==> config.mk <==
export PLATFORM = asap7
export DESIGN_NAME = core_run_monitor
export DESIGN_NICKNAME = d
export VERILOG_FILES = /design/src/rtl/run_monitor_pkg.sv /design/src/rtl/pc_trace_buf.sv /design/src/rtl/core_run_monitor.sv
export SDC_FILE = /design/constraint.sdc
export NUM_CORES = 1
export LEC_CHECK = 0
export BUFFER_PORTS_ARGS = -buffer_cell BUFx4_ASAP7_75t_R
export CAP_MARGIN = 15
export CORE_ASPECT_RATIO = 1.25
export CORE_MARGIN = 0.75
export CORE_UTILIZATION = 59
export CORNER = BC
export CTS_CLUSTER_SIZE = 20
export DETAILED_ROUTE_END_ITERATION = 7
export GPL_ROUTABILITY_DRIVEN = 0
export PLACE_DENSITY = 0.91
export SYNTH_ARGS = -nofsm -noshare
export SYNTH_HDL_FRONTEND = slang
export SYNTH_SLANG_ARGS = --single-unit
==> constraint.sdc <==
# times in ps, capacitances in fF
create_clock -name clk -period 660 [get_ports clk]
set_input_delay 66 -clock clk [delete_from_list [all_inputs] [get_ports clk]]
set_output_delay 66 -clock clk [all_outputs]
set_load 10 [all_outputs]
==> src/rtl/run_monitor_pkg.sv <==
// +----------------------------------------------------------------------------+
// | run_monitor_pkg : shared types for the core run monitor  (rev 1.0)         |
// +----------------------------------------------------------------------------+
`default_nettype none

package run_monitor_pkg;

  typedef enum logic [2:0] {
    RUNNING = 3'd0,
    PASS    = 3'd1,
    FAIL    = 3'd2,
    TIMEOUT = 3'd3,
    HANG    = 3'd4
  } run_status_t;

  typedef enum logic [1:0] {
    RESET = 2'd0,
    RUN   = 2'd1,
    DONE  = 2'd2
  } state_t;

  localparam int unsigned TOHOST_PASS = 1;

endpackage : run_monitor_pkg

`default_nettype wire

==> src/rtl/pc_trace_buf.sv <==
// +----------------------------------------------------------------------------+
// | pc_trace_buf : ring buffer of the most recent retired PCs  (rev 1.0)       |
// +----------------------------------------------------------------------------+
`default_nettype none

module pc_trace_buf #(
  parameter int unsigned XLEN        = 32,
  parameter int unsigned TRACE_DEPTH = 16
) (
  input  logic                           clk,
  input  logic                           rst,
  input  logic                           wr_en,
  input  logic [XLEN-1:0]                wr_pc,
  input  logic [$clog2(TRACE_DEPTH)-1:0] rd_idx,
  output logic [XLEN-1:0]                rd_pc
);

  localparam int unsigned IDX_W = $clog2(TRACE_DEPTH);

  logic [XLEN-1:0]  mem_q [TRACE_DEPTH];
  logic [IDX_W-1:0] wr_ptr_q;
  logic [IDX_W-1:0] wr_ptr_d;
  logic [IDX_W-1:0] rd_addr;

  always_comb begin
    wr_ptr_d = wr_ptr_q;
    if (wr_en) begin
      wr_ptr_d = wr_ptr_q + 1'b1;
    end
  end

  always_ff @(posedge clk or posedge rst) begin
    if (rst) begin
      wr_ptr_q <= '0;
      for (int i = 0; i < TRACE_DEPTH; i++) begin
        mem_q[i] <= '0;
      end
    end else begin
      wr_ptr_q <= wr_ptr_d;
      if (wr_en) begin
        mem_q[wr_ptr_q] <= wr_pc;
      end
    end
  end

  // wr_ptr_q points one past the newest entry; the subtraction wraps naturally.
  always_comb begin
    rd_addr = wr_ptr_q - IDX_W'(1) - rd_idx;
    rd_pc   = mem_q[rd_addr];
  end

endmodule : pc_trace_buf

`default_nettype wire

==> src/rtl/core_run_monitor.sv <==
// +----------------------------------------------------------------------------+
// | core_run_monitor : core reset sequencer and end-of-run verdict  (rev 1.0)  |
// | Optional PC trace buffer enabled by defining RUN_MONITOR_TRACE_EN.         |
// +----------------------------------------------------------------------------+
`default_nettype none

module core_run_monitor
  import run_monitor_pkg::*;
#(
  parameter int unsigned    XLEN         = 32,
  parameter int unsigned    CNT_W        = 32,
  parameter int unsigned    RESET_CYCLES = 4,
  parameter int unsigned    MAX_CYCLES   = 2500,
  parameter int unsigned    HANG_LIMIT   = 64,
  parameter logic [XLEN-1:0] TOHOST_ADDR = XLEN'(32'h0000_0FFC),
  parameter int unsigned    TRACE_DEPTH  = 16
) (
  input  logic              clk,
  input  logic              rst,
  output logic              core_rst,
  input  logic              pc_valid,
  input  logic [XLEN-1:0]   pc,
  input  logic              mem_we,
  input  logic [XLEN-1:0]   mem_addr,
  input  logic [XLEN-1:0]   mem_wdata,
  output logic              done,
  output run_status_t       status,
  output logic [XLEN-1:0]   exit_code,
  output logic [CNT_W-1:0]  cycle_count,
  output logic [CNT_W-1:0]  instret
`ifdef RUN_MONITOR_TRACE_EN
  ,
  input  logic [$clog2(TRACE_DEPTH)-1:0] trace_idx,
  output logic [XLEN-1:0]                trace_pc
`endif
);

  localparam int unsigned RST_CNT_W = (RESET_CYCLES > 1) ? $clog2(RESET_CYCLES) : 1;
  localparam int unsigned HANG_W    = (HANG_LIMIT > 1) ? $clog2(HANG_LIMIT) : 1;

  generate
    if (RESET_CYCLES < 1 || HANG_LIMIT < 1 || MAX_CYCLES < 1) begin : g_bad_limits
      $error("core_run_monitor: RESET_CYCLES, HANG_LIMIT and MAX_CYCLES must be >= 1");
    end
    if (TRACE_DEPTH < 2 || (TRACE_DEPTH & (TRACE_DEPTH - 1)) != 0) begin : g_bad_depth
      $error("core_run_monitor: TRACE_DEPTH must be a power of two >= 2");
    end
  endgenerate

  state_t               state_q,       state_d;
  logic [RST_CNT_W-1:0] rst_cnt_q,     rst_cnt_d;
  logic                 core_rst_q,    core_rst_d;
  logic                 done_q,        done_d;
  run_status_t          status_q,      status_d;
  logic [XLEN-1:0]      exit_code_q,   exit_code_d;
  logic [CNT_W-1:0]     cycle_count_q, cycle_count_d;
  logic [CNT_W-1:0]     instret_q,     instret_d;
  logic [HANG_W-1:0]    hang_cnt_q,    hang_cnt_d;
  logic [XLEN-1:0]      last_pc_q,     last_pc_d;

  logic progress;
  logic tohost_hit;
  logic hang_hit;
  logic timeout_hit;

  always_comb begin
    progress    = pc_valid && (pc != last_pc_q);
    tohost_hit  = mem_we && (mem_addr == TOHOST_ADDR);
    hang_hit    = !progress && (hang_cnt_q == HANG_W'(HANG_LIMIT - 1));
    timeout_hit = (cycle_count_q == CNT_W'(MAX_CYCLES - 1));
  end

  always_comb begin
    state_d       = state_q;
    rst_cnt_d     = rst_cnt_q;
    core_rst_d    = core_rst_q;
    done_d        = done_q;
    status_d      = status_q;
    exit_code_d   = exit_code_q;
    cycle_count_d = cycle_count_q;
    instret_d     = instret_q;
    hang_cnt_d    = hang_cnt_q;
    last_pc_d     = last_pc_q;

    case (state_q)
      RESET: begin
        if (rst_cnt_q == RST_CNT_W'(RESET_CYCLES - 1)) begin
          state_d    = RUN;
          core_rst_d = 1'b0;
        end else begin
          rst_cnt_d = rst_cnt_q + 1'b1;
        end
      end

      RUN: begin
        if (cycle_count_q != '1) begin
          cycle_count_d = cycle_count_q + 1'b1;
        end
        if (pc_valid) begin
          last_pc_d = pc;
          if (instret_q != '1) begin
            instret_d = instret_q + 1'b1;
          end
        end
        hang_cnt_d = progress ? '0 : hang_cnt_q + 1'b1;

        // A tohost store outranks a hang, which outranks a timeout, on the same edge.
        if (tohost_hit) begin
          state_d = DONE;
          done_d  = 1'b1;
          if (mem_wdata == XLEN'(TOHOST_PASS)) begin
            status_d = PASS;
          end else begin
            status_d    = FAIL;
            exit_code_d = mem_wdata >> 1;
          end
        end else if (hang_hit) begin
          state_d  = DONE;
          done_d   = 1'b1;
          status_d = HANG;
        end else if (timeout_hit) begin
          state_d  = DONE;
          done_d   = 1'b1;
          status_d = TIMEOUT;
        end
      end

      DONE: begin
        state_d = DONE;
      end

      default: begin
        state_d = RESET;
      end
    endcase
  end

  always_ff @(posedge clk or posedge rst) begin
    if (rst) begin
      state_q       <= RESET;
      rst_cnt_q     <= '0;
      core_rst_q    <= 1'b1;
      done_q        <= 1'b0;
      status_q      <= RUNNING;
      exit_code_q   <= '0;
      cycle_count_q <= '0;
      instret_q     <= '0;
      hang_cnt_q    <= '0;
      last_pc_q     <= '0;
    end else begin
      state_q       <= state_d;
      rst_cnt_q     <= rst_cnt_d;
      core_rst_q    <= core_rst_d;
      done_q        <= done_d;
      status_q      <= status_d;
      exit_code_q   <= exit_code_d;
      cycle_count_q <= cycle_count_d;
      instret_q     <= instret_d;
      hang_cnt_q    <= hang_cnt_d;
      last_pc_q     <= last_pc_d;
    end
  end

  assign core_rst    = core_rst_q;
  assign done        = done_q;
  assign status      = status_q;
  assign exit_code   = exit_code_q;
  assign cycle_count = cycle_count_q;
  assign instret     = instret_q;

`ifdef RUN_MONITOR_TRACE_EN
  logic trace_we;

  assign trace_we = (state_q == RUN) && pc_valid;

  pc_trace_buf #(
    .XLEN        (XLEN),
    .TRACE_DEPTH (TRACE_DEPTH)
  ) u_pc_trace_buf (
    .clk    (clk),
    .rst    (rst),
    .wr_en  (trace_we),
    .wr_pc  (pc),
    .rd_idx (trace_idx),
    .rd_pc  (trace_pc)
  );
`endif

endmodule : core_run_monitor

`default_nettype wire
Word level (Yosys, flattened, before mapping)
Index checks and enable logic that the tools add are counted.
{"block": "word_totals", "input_bits": 100, "word_cells": 55, "ff_bits": 142}
{"block": "op_classes", "bitwise_logic": 2, "addsub": 4, "eq_ne": 12, "reduce_logical": 14, "n_mux": 13}
{"cell": "32-bit by 1-bit adder with 32-bit output (second input constant)", "count": 2}
{"cell": "32-bit by 12-bit equality test with 1-bit output (second input constant)", "count": 2}
{"cell": "32-bit inequality test (second input constant)", "count": 2}
{"cell": "32-bit by 1-bit equality test with 1-bit output (second input constant)", "count": 1}
{"cell": "32-bit inequality test", "count": 1}
{"cell": "2-bit AND reduction", "count": 6}
{"cell": "2-bit 2-to-1 mux", "count": 5}
{"cell": "3-bit 2-to-1 mux", "count": 3}
{"cell": "6-bit by 1-bit adder with 6-bit output (second input constant)", "count": 1}
{"cell": "6-bit equality test (second input constant)", "count": 1}
{"cell": "6-bit 2-to-1 mux", "count": 1}
{"cell": "2-bit one-hot mux with 3 select lines", "count": 1}
{"cell": "3-bit AND reduction", "count": 2}
{"cell": "2-bit equality test (second input constant)", "count": 2}
{"cell": "4-bit inequality test (second input constant)", "count": 1}
{"cell": "1-bit logical AND", "count": 3}
{"cell": "1-bit 2-to-1 mux", "count": 3}
{"cell": "3-bit nonzero test", "count": 1}
{"cell": "2-bit by 1-bit adder with 2-bit output (second input constant)", "count": 1}
{"cell": "2-bit by 1-bit equality test with 1-bit output (second input constant)", "count": 1}
{"cell": "2-bit logical NOT", "count": 1}
{"cell": "2-bit inequality test (second input constant)", "count": 1}
{"cell": "1-bit inverter", "count": 2}
{"cell": "1-bit logical NOT", "count": 1}

Depth between registers and ports, before layout
Gate-level depths: netlist of the first run.
{"block": "logic_depth", "depth_word": 7, "ltp_mapped": 9, "depth_no_buf": 7}

Worst setup path after synthesis of the first run
No wires, ideal clock.
{"block": "synth_path", "kind": "register -> register", "start": "reg cycle_count_q[24] (netlist: cycle_count[24])", "end": "reg cycle_count_q[27] (netlist: cycle_count[27])", "setup_time_ps": 16.0, "arrival_time_ps": 255.7, "path_stages_with_launch": 9, "t_required_ps": 644.0, "period_less_slack_ps": 271.7, "path_buffers": 1, "path_slack_ps": 388.3, "path_cell_list": "DFFASRHQNx1 > OR5x1 > OR4x1 > OR5x1 > NAND2x1 > OR3x1 > BUFx3 > OR5x1 > XNOR2x1"}
{"block": "synth_via", "elab_chain_len": 2}
{"item": "from (decl)", "line_no": "core_run_monitor.sv:56", "rtl": "logic [CNT_W-1:0] cycle_count_q, cycle_count_d;"}
{"item": "from (signal assigned)", "line_no": "core_run_monitor.sv:157", "rtl": "cycle_count_q <= cycle_count_d;"}
{"item": "parallel branches: the longest is 2 deep, another holds 32-bit by 1-bit adder with 32-bit output"}
Several ways; the timed one is not identified.
A chain may end at the register's enable or synchronous reset.

Final worst setup path of the first run
{"block": "layout_path", "start": "reg state_q[0]", "end": "reg instret_q[28] (netlist: instret[28])"}
{"block": "layout_via", "elab_chain_len": 2}
{"item": "from (decl)", "line_no": "core_run_monitor.sv:50", "rtl": "state_t state_q, state_d;"}
{"item": "from (signal assigned)", "line_no": "core_run_monitor.sv:151", "rtl": "state_q <= state_d;"}
{"item": "2-bit by 1-bit equality test with 1-bit output", "line_no": "core_run_monitor.sv:85", "rtl": "case (state_q)"}
{"item": "3-bit AND reduction (no line)"}
{"item": "to (signal assigned)", "line_no": "core_run_monitor.sv:158", "rtl": "instret_q <= instret_d;"}
{"item": "to (decl)", "line_no": "core_run_monitor.sv:57", "rtl": "logic [CNT_W-1:0] instret_q, instret_d;"}
No other way between the ends.

==> results of run 1 <==
registers in the layout (all words and copies together), names as in the netlist:
register	flops
rst_cnt_q	2
last_pc_q	32
exit_code	31
core_rst	1
hang_cnt_q	6
instret	32
status	3
done	1
cycle_count	32
state_q	2
area by class of cell:
cell class                 count  area [µm²]  share of cell area [%]
sequential                   142        53.8                    38.7
multi-input combinational    410        44.9                    32.2
timing repair buffer         201        20.7                    14.9
tie                          143        6.25                    4.49
inverter                     117        5.15                    3.70
clock buffer                  21        4.24                    3.05
tap                          110        3.21                    2.30
clock inverter                11       0.962                   0.691
cell usage after synthesis:
cell type / instances / share of area (%)
BUFx6f: 1 / 0.14
TIEHIx1: 1 / 0.041
AND2x2: 19 / 1.6
BUFx2: 17 / 1.2
NOR3x1: 2 / 0.30
AOI211x1: 1 / 0.17
OR4x1: 39 / 3.8
OR5x1: 19 / 2.1
AO22x1: 1 / 0.12
AO221x1: 2 / 0.28
OR3x2: 3 / 0.29
TIELOx1: 1 / 0.041
OA21x2: 72 / 7.0
OAI22x1: 4 / 0.55
AOI21x1: 2 / 0.22
NOR2x1: 15 / 1.2
XNOR2x2: 63 / 9.6
INVx1: 117 / 4.9
OA211x2: 1 / 0.11
BUFx3: 2 / 0.17
AND4x1: 7 / 0.68
OR2x2: 13 / 1.1
AOI22x1: 1 / 0.14
AND5x1: 5 / 0.55
AO21x1: 5 / 0.41
DFFASRHQNx1: 142 / 51
OR3x1: 25 / 2.1
XNOR2x1: 7 / 1.2
OAI21x1: 17 / 1.9
AND3x1: 7 / 0.58
NAND2x1: 80 / 6.6
kinds of logic (layout without fill, tap and decap cells):
logic type | count (synthesis) | after routing | share of synthesized area (%)
compound gates | 106 | 106 | 10.9
xor+xnor | 70 | 70 | 10.7
buf+inv | 137 | 350 | 6.34
flops | 142 | 142 | 51.1
other cells | 2 | 143 | 0.0830
simple gates | 234 | 234 | 20.9
per-stage QoR:
| stage | std cells | setup WS (ps) |
|---|---|---|
| after floorplan | 832 | 225 |
| after global placement | 1122 | 330 |
| after detailed placement | 1123 | 326 |
| after CTS | 1155 | 335 |
| after global routing | 1155 | 322 |
| final | 1155 | 334 |
routing by layer:
layer  up-vias  wire (µm)  track usage [%]
M1        2792          -                -
M2        3979        661             24.4
M3         513       1060             24.4
M4         152        192             3.11
M5           0        123             4.68
M6           0          0                0
M7           -          0                0
report_power, final:
part / internal [µW] / switching, µW
registers: 230 / 0.210
clock network: 190 / 138
logic: 25.3 / 25.2
total: 446 / 163
worst max-delay path, cell delays in order (launching register included):
cell and delay (ps):
DFFASRHQNx1 47, INVx1 22, AND2x2 35, NAND2x2 66
OR5x1 69, OR3x1 28, OR2x2 20, XNOR2x1 8
worst max-delay path by stage:
stage / cells past startpoint / end / startpoint / slack [ps]
floorplan: 1 / core_rst / rst / 225
global placement: 7 / exit_code[21] / mem_addr[12] / 330
detailed placement: 8 / exit_code[24] / mem_addr[5] / 326
CTS: 7 / instret[28] / state_q[0] / 335
global route: 7 / instret[28] / state_q[0] / 322
finish: 7 / instret[28] / state_q[0] / 334
==> impl_metrics.json, run 1 <==
{
  "outcome": "finished, final reports clean",
  "hold_path_end": "exit_code[30]",
  "post-route-period-util_pct": 49.4,
  "slew-limit-headroom_pct": 31.2,
  "fp.dieW_um": 13.5,
  "hold_depth": 2,
  "h-tree-depth": 4,
  "p_per_area_mw_per_mm2": 4370,
  "insertion_delay_ps": 62,
  "coreArea_um2": 177,
  "worst-setup-path-type": "reg -> reg",
  "drive_above_1_share_pct": 38.9,
  "yosysWarnings": 1,
  "timing.rr.end": "instret[28]",
  "grt_use_total_pct": 11.5,
  "grt_pass1_vias": 7142,
  "setup_viol": 0,
  "first_pass_iters": 4,
  "post_drt_wl_per_cell_um": 1.76,
  "ys_seq_area_share_pct": 51.1,
  "drt_wl_total_um": 2030,
  "arrival_ps": 371,
  "post_cts_resized": 0,
  "post-route-util_pct": 78.6,
  "final_cell_area_um2": 139,
  "min_period_ps": 326,
  "drt_iter0_drc": 123,
  "syn_to_final_growth_pct": 32.1,
  "vias": 7436,
  "drv_slew": 0,
  "nets": 1132,
  "reg2reg_depth": 7,
  "total_power_uw": 609,
  "worstHoldStart": "mem_wdata[31]",
  "place_area_um2": 134,
  "cts_tree": "built",
  "portBuffers": 199,
  "start_util_pct": 59.5,
  "final_cell_mix": "BUFx4 (200), DFFASRHQNx1 (142), TIEHIx1 (142), INVx1 (116), NAND2x1 (79)",
  "hold_viol": 0,
  "postRouteAntennaNets": 0,
  "synth_cell_type_count": 31,
  "worstSetupEndpointType": "flop",
  "clk_path_buf_depth": 2,
  "grt_max_degree": 65,
  "hpwlAfterDp_um": 1560,
  "fillerInstances": 797,
  "ctsHoldBuffers": 0,
  "io_pins": 201,
  "cts-root-buf": "BUFx4",
  "start_kind": "flop",
  "die_h_um": 16.4,
  "required_ps": 706,
  "p_leak_uw": 0.0861,
  "antenna_cells": 0,
  "cts-buffers-inserted": 17,
  "worst-path-max-fanout": 64,
  "synth-seq-cells": 142,
  "syn-mean-instance-area_um2": 0.153,
  "drc": 0,
  "hold_path.class": "in -> reg",
  "cts_sinks": 142,
  "tightest_slew_ps": 220,
  "row_count": 55,
  "hold_ws_ps": 22.5,
  "rsz0062_at_grt": "no",
  "drv_cap": 0,
  "cts_setup_buffers": 0,
  "grt_pass1_wl_um": 3280,
  "grt_overflow": 0,
  "dieArea_um2": 221,
  "ir_drop_uv": 2220,
  "skew_ps": 4.06,
  "max_freq_mhz": 3070,
  "final_common_cell": "BUFx4",
  "via_per_inst": 6.44,
  "synthesis.area_um2": 105,
  "path_clk_slew_ps": 14,
  "r2r-start": "state_q[0]",
  "synth_cells": 691,
  "tns_ps": 0,
  "r2r_slack_ps": 334
}
No activity file was read; power rests on OpenSTA's default activity.
==> run 2, diff against run 1 <==
- ABC_AREA: not set -> 1
- CORE_UTILIZATION: 59 -> 51
- PLACE_DENSITY: 0.91 -> 0.83
- clock period: 660 -> 260 ps (I/O delays scaled with it)
==> run 2 against run 1 <==
Via count up 29%. Register-to-register slack worse by 320 ps. Sequential share of layout area down 7.8 points. Sequential power rose to 2.9 times the previous value. Utilization down 10 points. Hold slack worse by 18 ps. Flip-flop and latch count unchanged. First-iteration DRC count up 32%. Synthesized cell count up 42%. Non-clock buffer count up 120. Total power rose to 3.5 times the previous value. Fmax up 31%. Critical endpoint is now instret[9]. Largest cell class is now multi-input gates.
==> impl_metrics.json, run 2 <==
{
  "outcome": "finished, final reports clean",
  "post_drt_wl_per_cell_um": 1.65,
  "synthesis.area_um2": 132,
  "drv_slew": 0,
  "ys_async_sr_fraction_pct": 100,
  "tns_ps": 0,
  "path_clk_slew_ps": 13,
  "worst-path-max-fanout": 12,
  "dieArea_um2": 309,
  "synth_area_leaders": "DFFASRHQNx1 (41%), NOR2x1 (11%), XOR2x2 (8.3%)",
  "insertion_delay_ps": 63,
  "hold_depth": 5,
  "hold_path.class": "in -> reg",
  "drt_wl_total_um": 2610,
  "drv_cap": 0,
  "post-place-ws_ps": 10.4,
  "yosys.area.top_type": "DFFASRHQNx1",
  "startpoint": "instret[0]",
  "yosys_most_used_dff": "DFFASRHQNx1",
  "setup_viol": 0,
  "portBuffers": 199,
  "synth_cells": 981,
  "grt_use_total_pct": 10.6,
  "hold_path_end": "exit_code[12]",
  "drive_above_1_share_pct": 35.8,
  "postRouteAntennaNets": 0,
  "syn-mean-instance-area_um2": 0.134,
  "io_pins": 201,
  "post-route-period-util_pct": 95.9,
  "dp.cells": 1452,
  "post_cts_resized": 0,
  "grt_overflow": 0,
  "wl_m3_um": 1420,
  "required_ps": 307,
  "nets": 1538,
  "arrival_ps": 296,
  "ir_drop_uv": 5230,
  "max_freq_mhz": 4010,
  "coreArea_um2": 256,
  "p_leak_uw": 0.100,
  "worstSetupEndpointType": "flop",
  "h-tree-depth": 4,
  "r2r-start": "instret[0]",
  "cts_tree": "built",
  "row_count": 66,
  "grt_max_degree": 47,
  "skew_ps": 4.34,
  "fp.dieW_um": 15.9,
  "synth-seq-cells": 142,
  "stdcell_count": 1583,
  "drc": 0,
  "synthDominantCellAreaShare_pct": 40.9,
  "m2_length_um": 857,
  "fillerInstances": 1259,
  "via_per_inst": 6.07,
  "final_cell_mix": "BUFx4 (200), INVx1 (166), NOR2x1 (163), DFFASRHQNx1 (142), TIEHIx1 (142)",
  "start_util_pct": 51.5,
  "clk_path_buf_depth": 2,
  "antenna_cells": 0,
  "worstHoldStart": "mem_wdata[13]",
  "yosysMostFrequentCell": "INVx1",
  "cts-buffers-inserted": 17,
  "first_pass_iters": 4,
  "hold_viol": 0,
  "synth_cell_type_count": 31,
  "grt_pass1_vias": 9468,
  "p_per_area_mw_per_mm2": 12300,
  "cts_sinks": 142,
  "wl_m4_um": 215,
  "reg2reg_depth": 11,
  "worst-setup-path-type": "reg -> reg",
  "slew-limit-headroom_pct": 69.8,
  "hpwlAfterDp_um": 1970,
  "grt_pass1_wl_um": 4270,
  "tightest_slew_ps": 96.6,
  "start_kind": "flop",
  "ys_seq_area_share_pct": 40.9,
  "drt_iter0_drc": 162,
  "yosysWarnings": 1,
  "vias": 9615,
  "final_common_cell": "BUFx4",
  "syn_to_final_growth_pct": 32.5,
  "die_h_um": 19.5,
  "rsz0062_at_grt": "no",
  "fin_ws_ps": 10.8,
  "r2r_slack_ps": 11,
  "min_period_ps": 249,
  "synth_common_cells": "INVx1 (167), NOR2x1 (163), DFFASRHQNx1 (142)",
  "cts-root-buf": "BUFx4",
  "timing.rr.end": "instret[9]"
}
[run 2: metrics by stage]
step                instance area, µm²  hold WS, ps  power [µW]  util [%]
finish                             175         4.46        2140      68.2
global route                       175         2.50        2210      68.2
CTS                                174         2.78        2150      68.2
detailed placement                 162         38.7        1280      63.3
global placement                   162         37.5        1270      63.3
floorplan                          138         28.9        1130         -
[run 2: critical path: stages, from the launching register on]
cell and delay (ps):
DFFASRHQNx1 49, NOR2x2 15, AND3x4 23, AND2x4 18, NAND2x2 13, NOR2x2 17
NAND2x2 14, OAI21x1 16, BUFx3 29, NOR2x1 16, INVx1 9, AOI21x1 9
[run 2: logic make-up after synthesis]
logic type,share of synthesized area [%]
XOR/XNOR,12.1
flip-flops,40.9
buffers and inverters,7.96
AO/OA/AOI/OAI,9.64
AND/OR/NAND/NOR,29.4
other,0.0664
[run 2: area by class of cell]
type	count	area [µm²]	share of cell area (%)
clock buffer	22	4.32	2.47
clock inverter	10	1.11	0.635
inverter	178	8.00	4.59
multi-input combinational	635	67.5	38.7
sequential	142	53.8	30.8
tap	132	3.85	2.20
tie	143	6.25	3.58
timing repair buffer	321	29.7	17.0
[run 2: power by group]
| group | switching (µW) | total, µW | leakage (µW) | internal (µW) |
|---|---|---|---|---|
| logic | 339 | 642 | 0.0804 | 303 |
| registers | 52.8 | 659 | 0.0152 | 606 |
| clock network | 356 | 843 | 0.00477 | 486 |
| total | 748 | 2140 | 0.100 | 1400 |
[run 2: worst max path at each step]
stage | to | depth (start not counted)
floorplan | cycle_count[9] | 9
global placement | instret[9] | 11
detailed placement | instret[9] | 11
CTS | instret[9] | 11
global route | instret[2] | 10
finish | instret[9] | 11
[run 2: layer usage]
layer / track usage (%) / up-vias / share of wire [%]
M1: - / 3786 / -
M2: 21.1 / 5208 / 33
M6: 0 / 0 / 0
M3: 23.7 / 483 / 54
M4: 2.80 / 138 / 8.3
M5: 3.47 / 0 / 4.5
M7: 0 / - / 0
[run 2: timing repair]
action                                  CTS  global route
hold buffers                             98             0
setup buffers                             0             1
hold endpoints to repair                 93             0
endpoints found under the setup margin    0             7
==> run 3, diff against run 2 <==
- ABC_AREA: 1 -> not set
- CORE_UTILIZATION: 51 -> 50
- SLEW_MARGIN: not set -> 20
==> run 3 against run 2 <==
Final cell count down 16%. Register-to-register slack worse by 7 ps. Flip-flop and latch count unchanged. Clock power down 3.8%. Wire length down 11%. Utilization up 5.5 points. Sequential share of layout area up 4.5 points. Clock skew up 0.66 ps. Via count down 14%. Largest cell class is now sequential cells.
==> impl_metrics.json, run 3 (synthesized netlist as in run 1, its figures left out) <==
{
  "outcome": "finished, final reports clean",
  "fp.dieW_um": 14.5,
  "grt_pass1_wl_um": 3830,
  "cts_tree": "built",
  "insertion_delay_ps": 63,
  "drc": 0,
  "worstSetupEndpointType": "flop",
  "multi_input_area_um2": 45.0,
  "worst-setup-path-type": "reg -> reg",
  "drv_slew": 0,
  "final_common_cell": "BUFx4",
  "p_per_area_mw_per_mm2": 10300,
  "nets": 1299,
  "final_cell_mix": "BUFx4 (200), DFFASRHQNx1 (142), TIEHIx1 (142), BUFx2 (130), INVx1 (116)",
  "drt_iter0_drc": 167,
  "seq_area_um2": 53.8,
  "arrival_ps": 302,
  "clk_path_buf_depth": 2,
  "worst-path-max-fanout": 4,
  "vias": 8229,
  "hold_path.class": "in -> reg",
  "setup_viol": 0,
  "cts-buffers-inserted": 17,
  "row_count": 59,
  "drive_above_1_share_pct": 47.8,
  "start_kind": "flop",
  "antenna_cells": 0,
  "grt_max_degree": 63,
  "h-tree-depth": 4,
  "hold_ws_ps": 8.32,
  "postRouteAntennaNets": 0,
  "min_period_ps": 256,
  "tns_ps": 0,
  "total_power_uw": 1570,
  "fin_ws_ps": 3.54,
  "max_freq_mhz": 3900,
  "fillerInstances": 963,
  "rsz0062_at_grt": "yes",
  "grt_pass1_vias": 8227,
  "via_per_inst": 6.19,
  "skew_ps": 5.00,
  "syn_to_final_growth_pct": 44.4,
  "required_ps": 306,
  "coreArea_um2": 206,
  "post-route-period-util_pct": 98.6,
  "die_h_um": 17.7,
  "grt_overflow": 0,
  "start_util_pct": 51.1,
  "drv_cap": 0,
  "cts-root-buf": "BUFx4",
  "first_pass_iters": 4,
  "post_drt_wl_per_cell_um": 1.75,
  "dieArea_um2": 257,
  "io_pins": 201,
  "hold_viol": 0,
  "grt_use_total_pct": 11.3,
  "portBuffers": 199,
  "slew-limit-headroom_pct": 64.4,
  "ir_drop_uv": 4490,
  "tightest_slew_ps": 114,
  "path_clk_slew_ps": 13,
  "cts_sinks": 142,
  "p_leak_uw": 0.0975,
  "drt_wl_total_um": 2320,
  "hpwlAfterDp_um": 1660,
  "post-place-ws_ps": 5.50
}
## run 3: cell types whose count changed in the layout (fill, tap and decap cells not counted), moves of 15 or more
cell     before  now
OR3x1         0   22
AOI21x1      29    2
OR5x1         2   18
AND3x1       55    6
BUFx3        21   36
OA21x2        1   72
XOR2x2       68    0
XNOR2x2      31   63
OR4x1        15   39
BUFx2        99  130
NOR2x1      163   15
INVx1       166  116
AO21x1       68    5
## run 3: path summary, 6_finish.rpt
kind	start	end	slack (ps)	depth (start not counted)
worst min register to register	done	done	37	1
worst max-delay path	instret[2]	instret[28]	4	7
worst min-delay path	mem_wdata[11]	exit_code[10]	8	4
max in group asynchronous	rst	last_pc_q[9]	171	5
worst max register to register	instret[2]	instret[28]	4	7
min in group asynchronous	rst	cycle_count[20]	9	4
## run 3: per-layer routing
metal / share of wire, % / global-route usage (%) / up-vias / wire (µm)
M1: - / - / 3128 / -
M2: 32 / 23.5 / 4450 / 748
M3: 55 / 25.3 / 504 / 1280
M4: 8.0 / 2.60 / 147 / 187
M5: 4.5 / 3.94 / 0 / 104
M6: 0 / 0 / 0 / 0
M7: 0 / 0 / - / 0
## run 3: final cells by class
cell class              instances  share of cell area, %
clock buffers                  21                   2.68
clock inverters                11                  0.642
inverters                     117                   3.38
multi-input cells             410                   29.6
flip-flops and latches        142                   35.4
well taps                     118                   2.26
tie cells                     143                   4.11
repair buffers                368                   22.0
## run 3: critical path, stage by stage, from the launching register on
cell         delay, ps
DFFASRHQNx1         46
OR4x1               31
OR5x1               41
OR3x1               29
OR5x1               39
OR3x1               26
OR2x2               19
XNOR2x1              9
## run 3: through the flow
| step | cells | util, % | instance area, µm² |
|---|---|---|---|
| 4_1_cts | 1329 | 73.6 | 152 |
| 3_3_place_gp | 1168 | 66.6 | 138 |
| 6_report | 1330 | 73.7 | 152 |
| 3_5_place_dp | 1168 | 66.6 | 138 |
| 2_1_floorplan | 832 | - | 112 |
| 5_1_grt | 1330 | 73.7 | 152 |
## run 3: power breakdown
| part | internal [µW] | leakage [µW] | total (µW) | switching, µW |
|---|---|---|---|---|
| sequential | 585 | 0.0165 | 585 | 0.589 |
| clock | 462 | 0.00459 | 811 | 349 |
| combinational | 96.4 | 0.0765 | 173 | 76.2 |
## run 3: what timing repair did
item,in CTS,in global routing
hold endpoints to repair,100,0
setup buffers,0,1
resized for setup,0,5
endpoints found under the setup margin,0,13
hold buffers,129,0
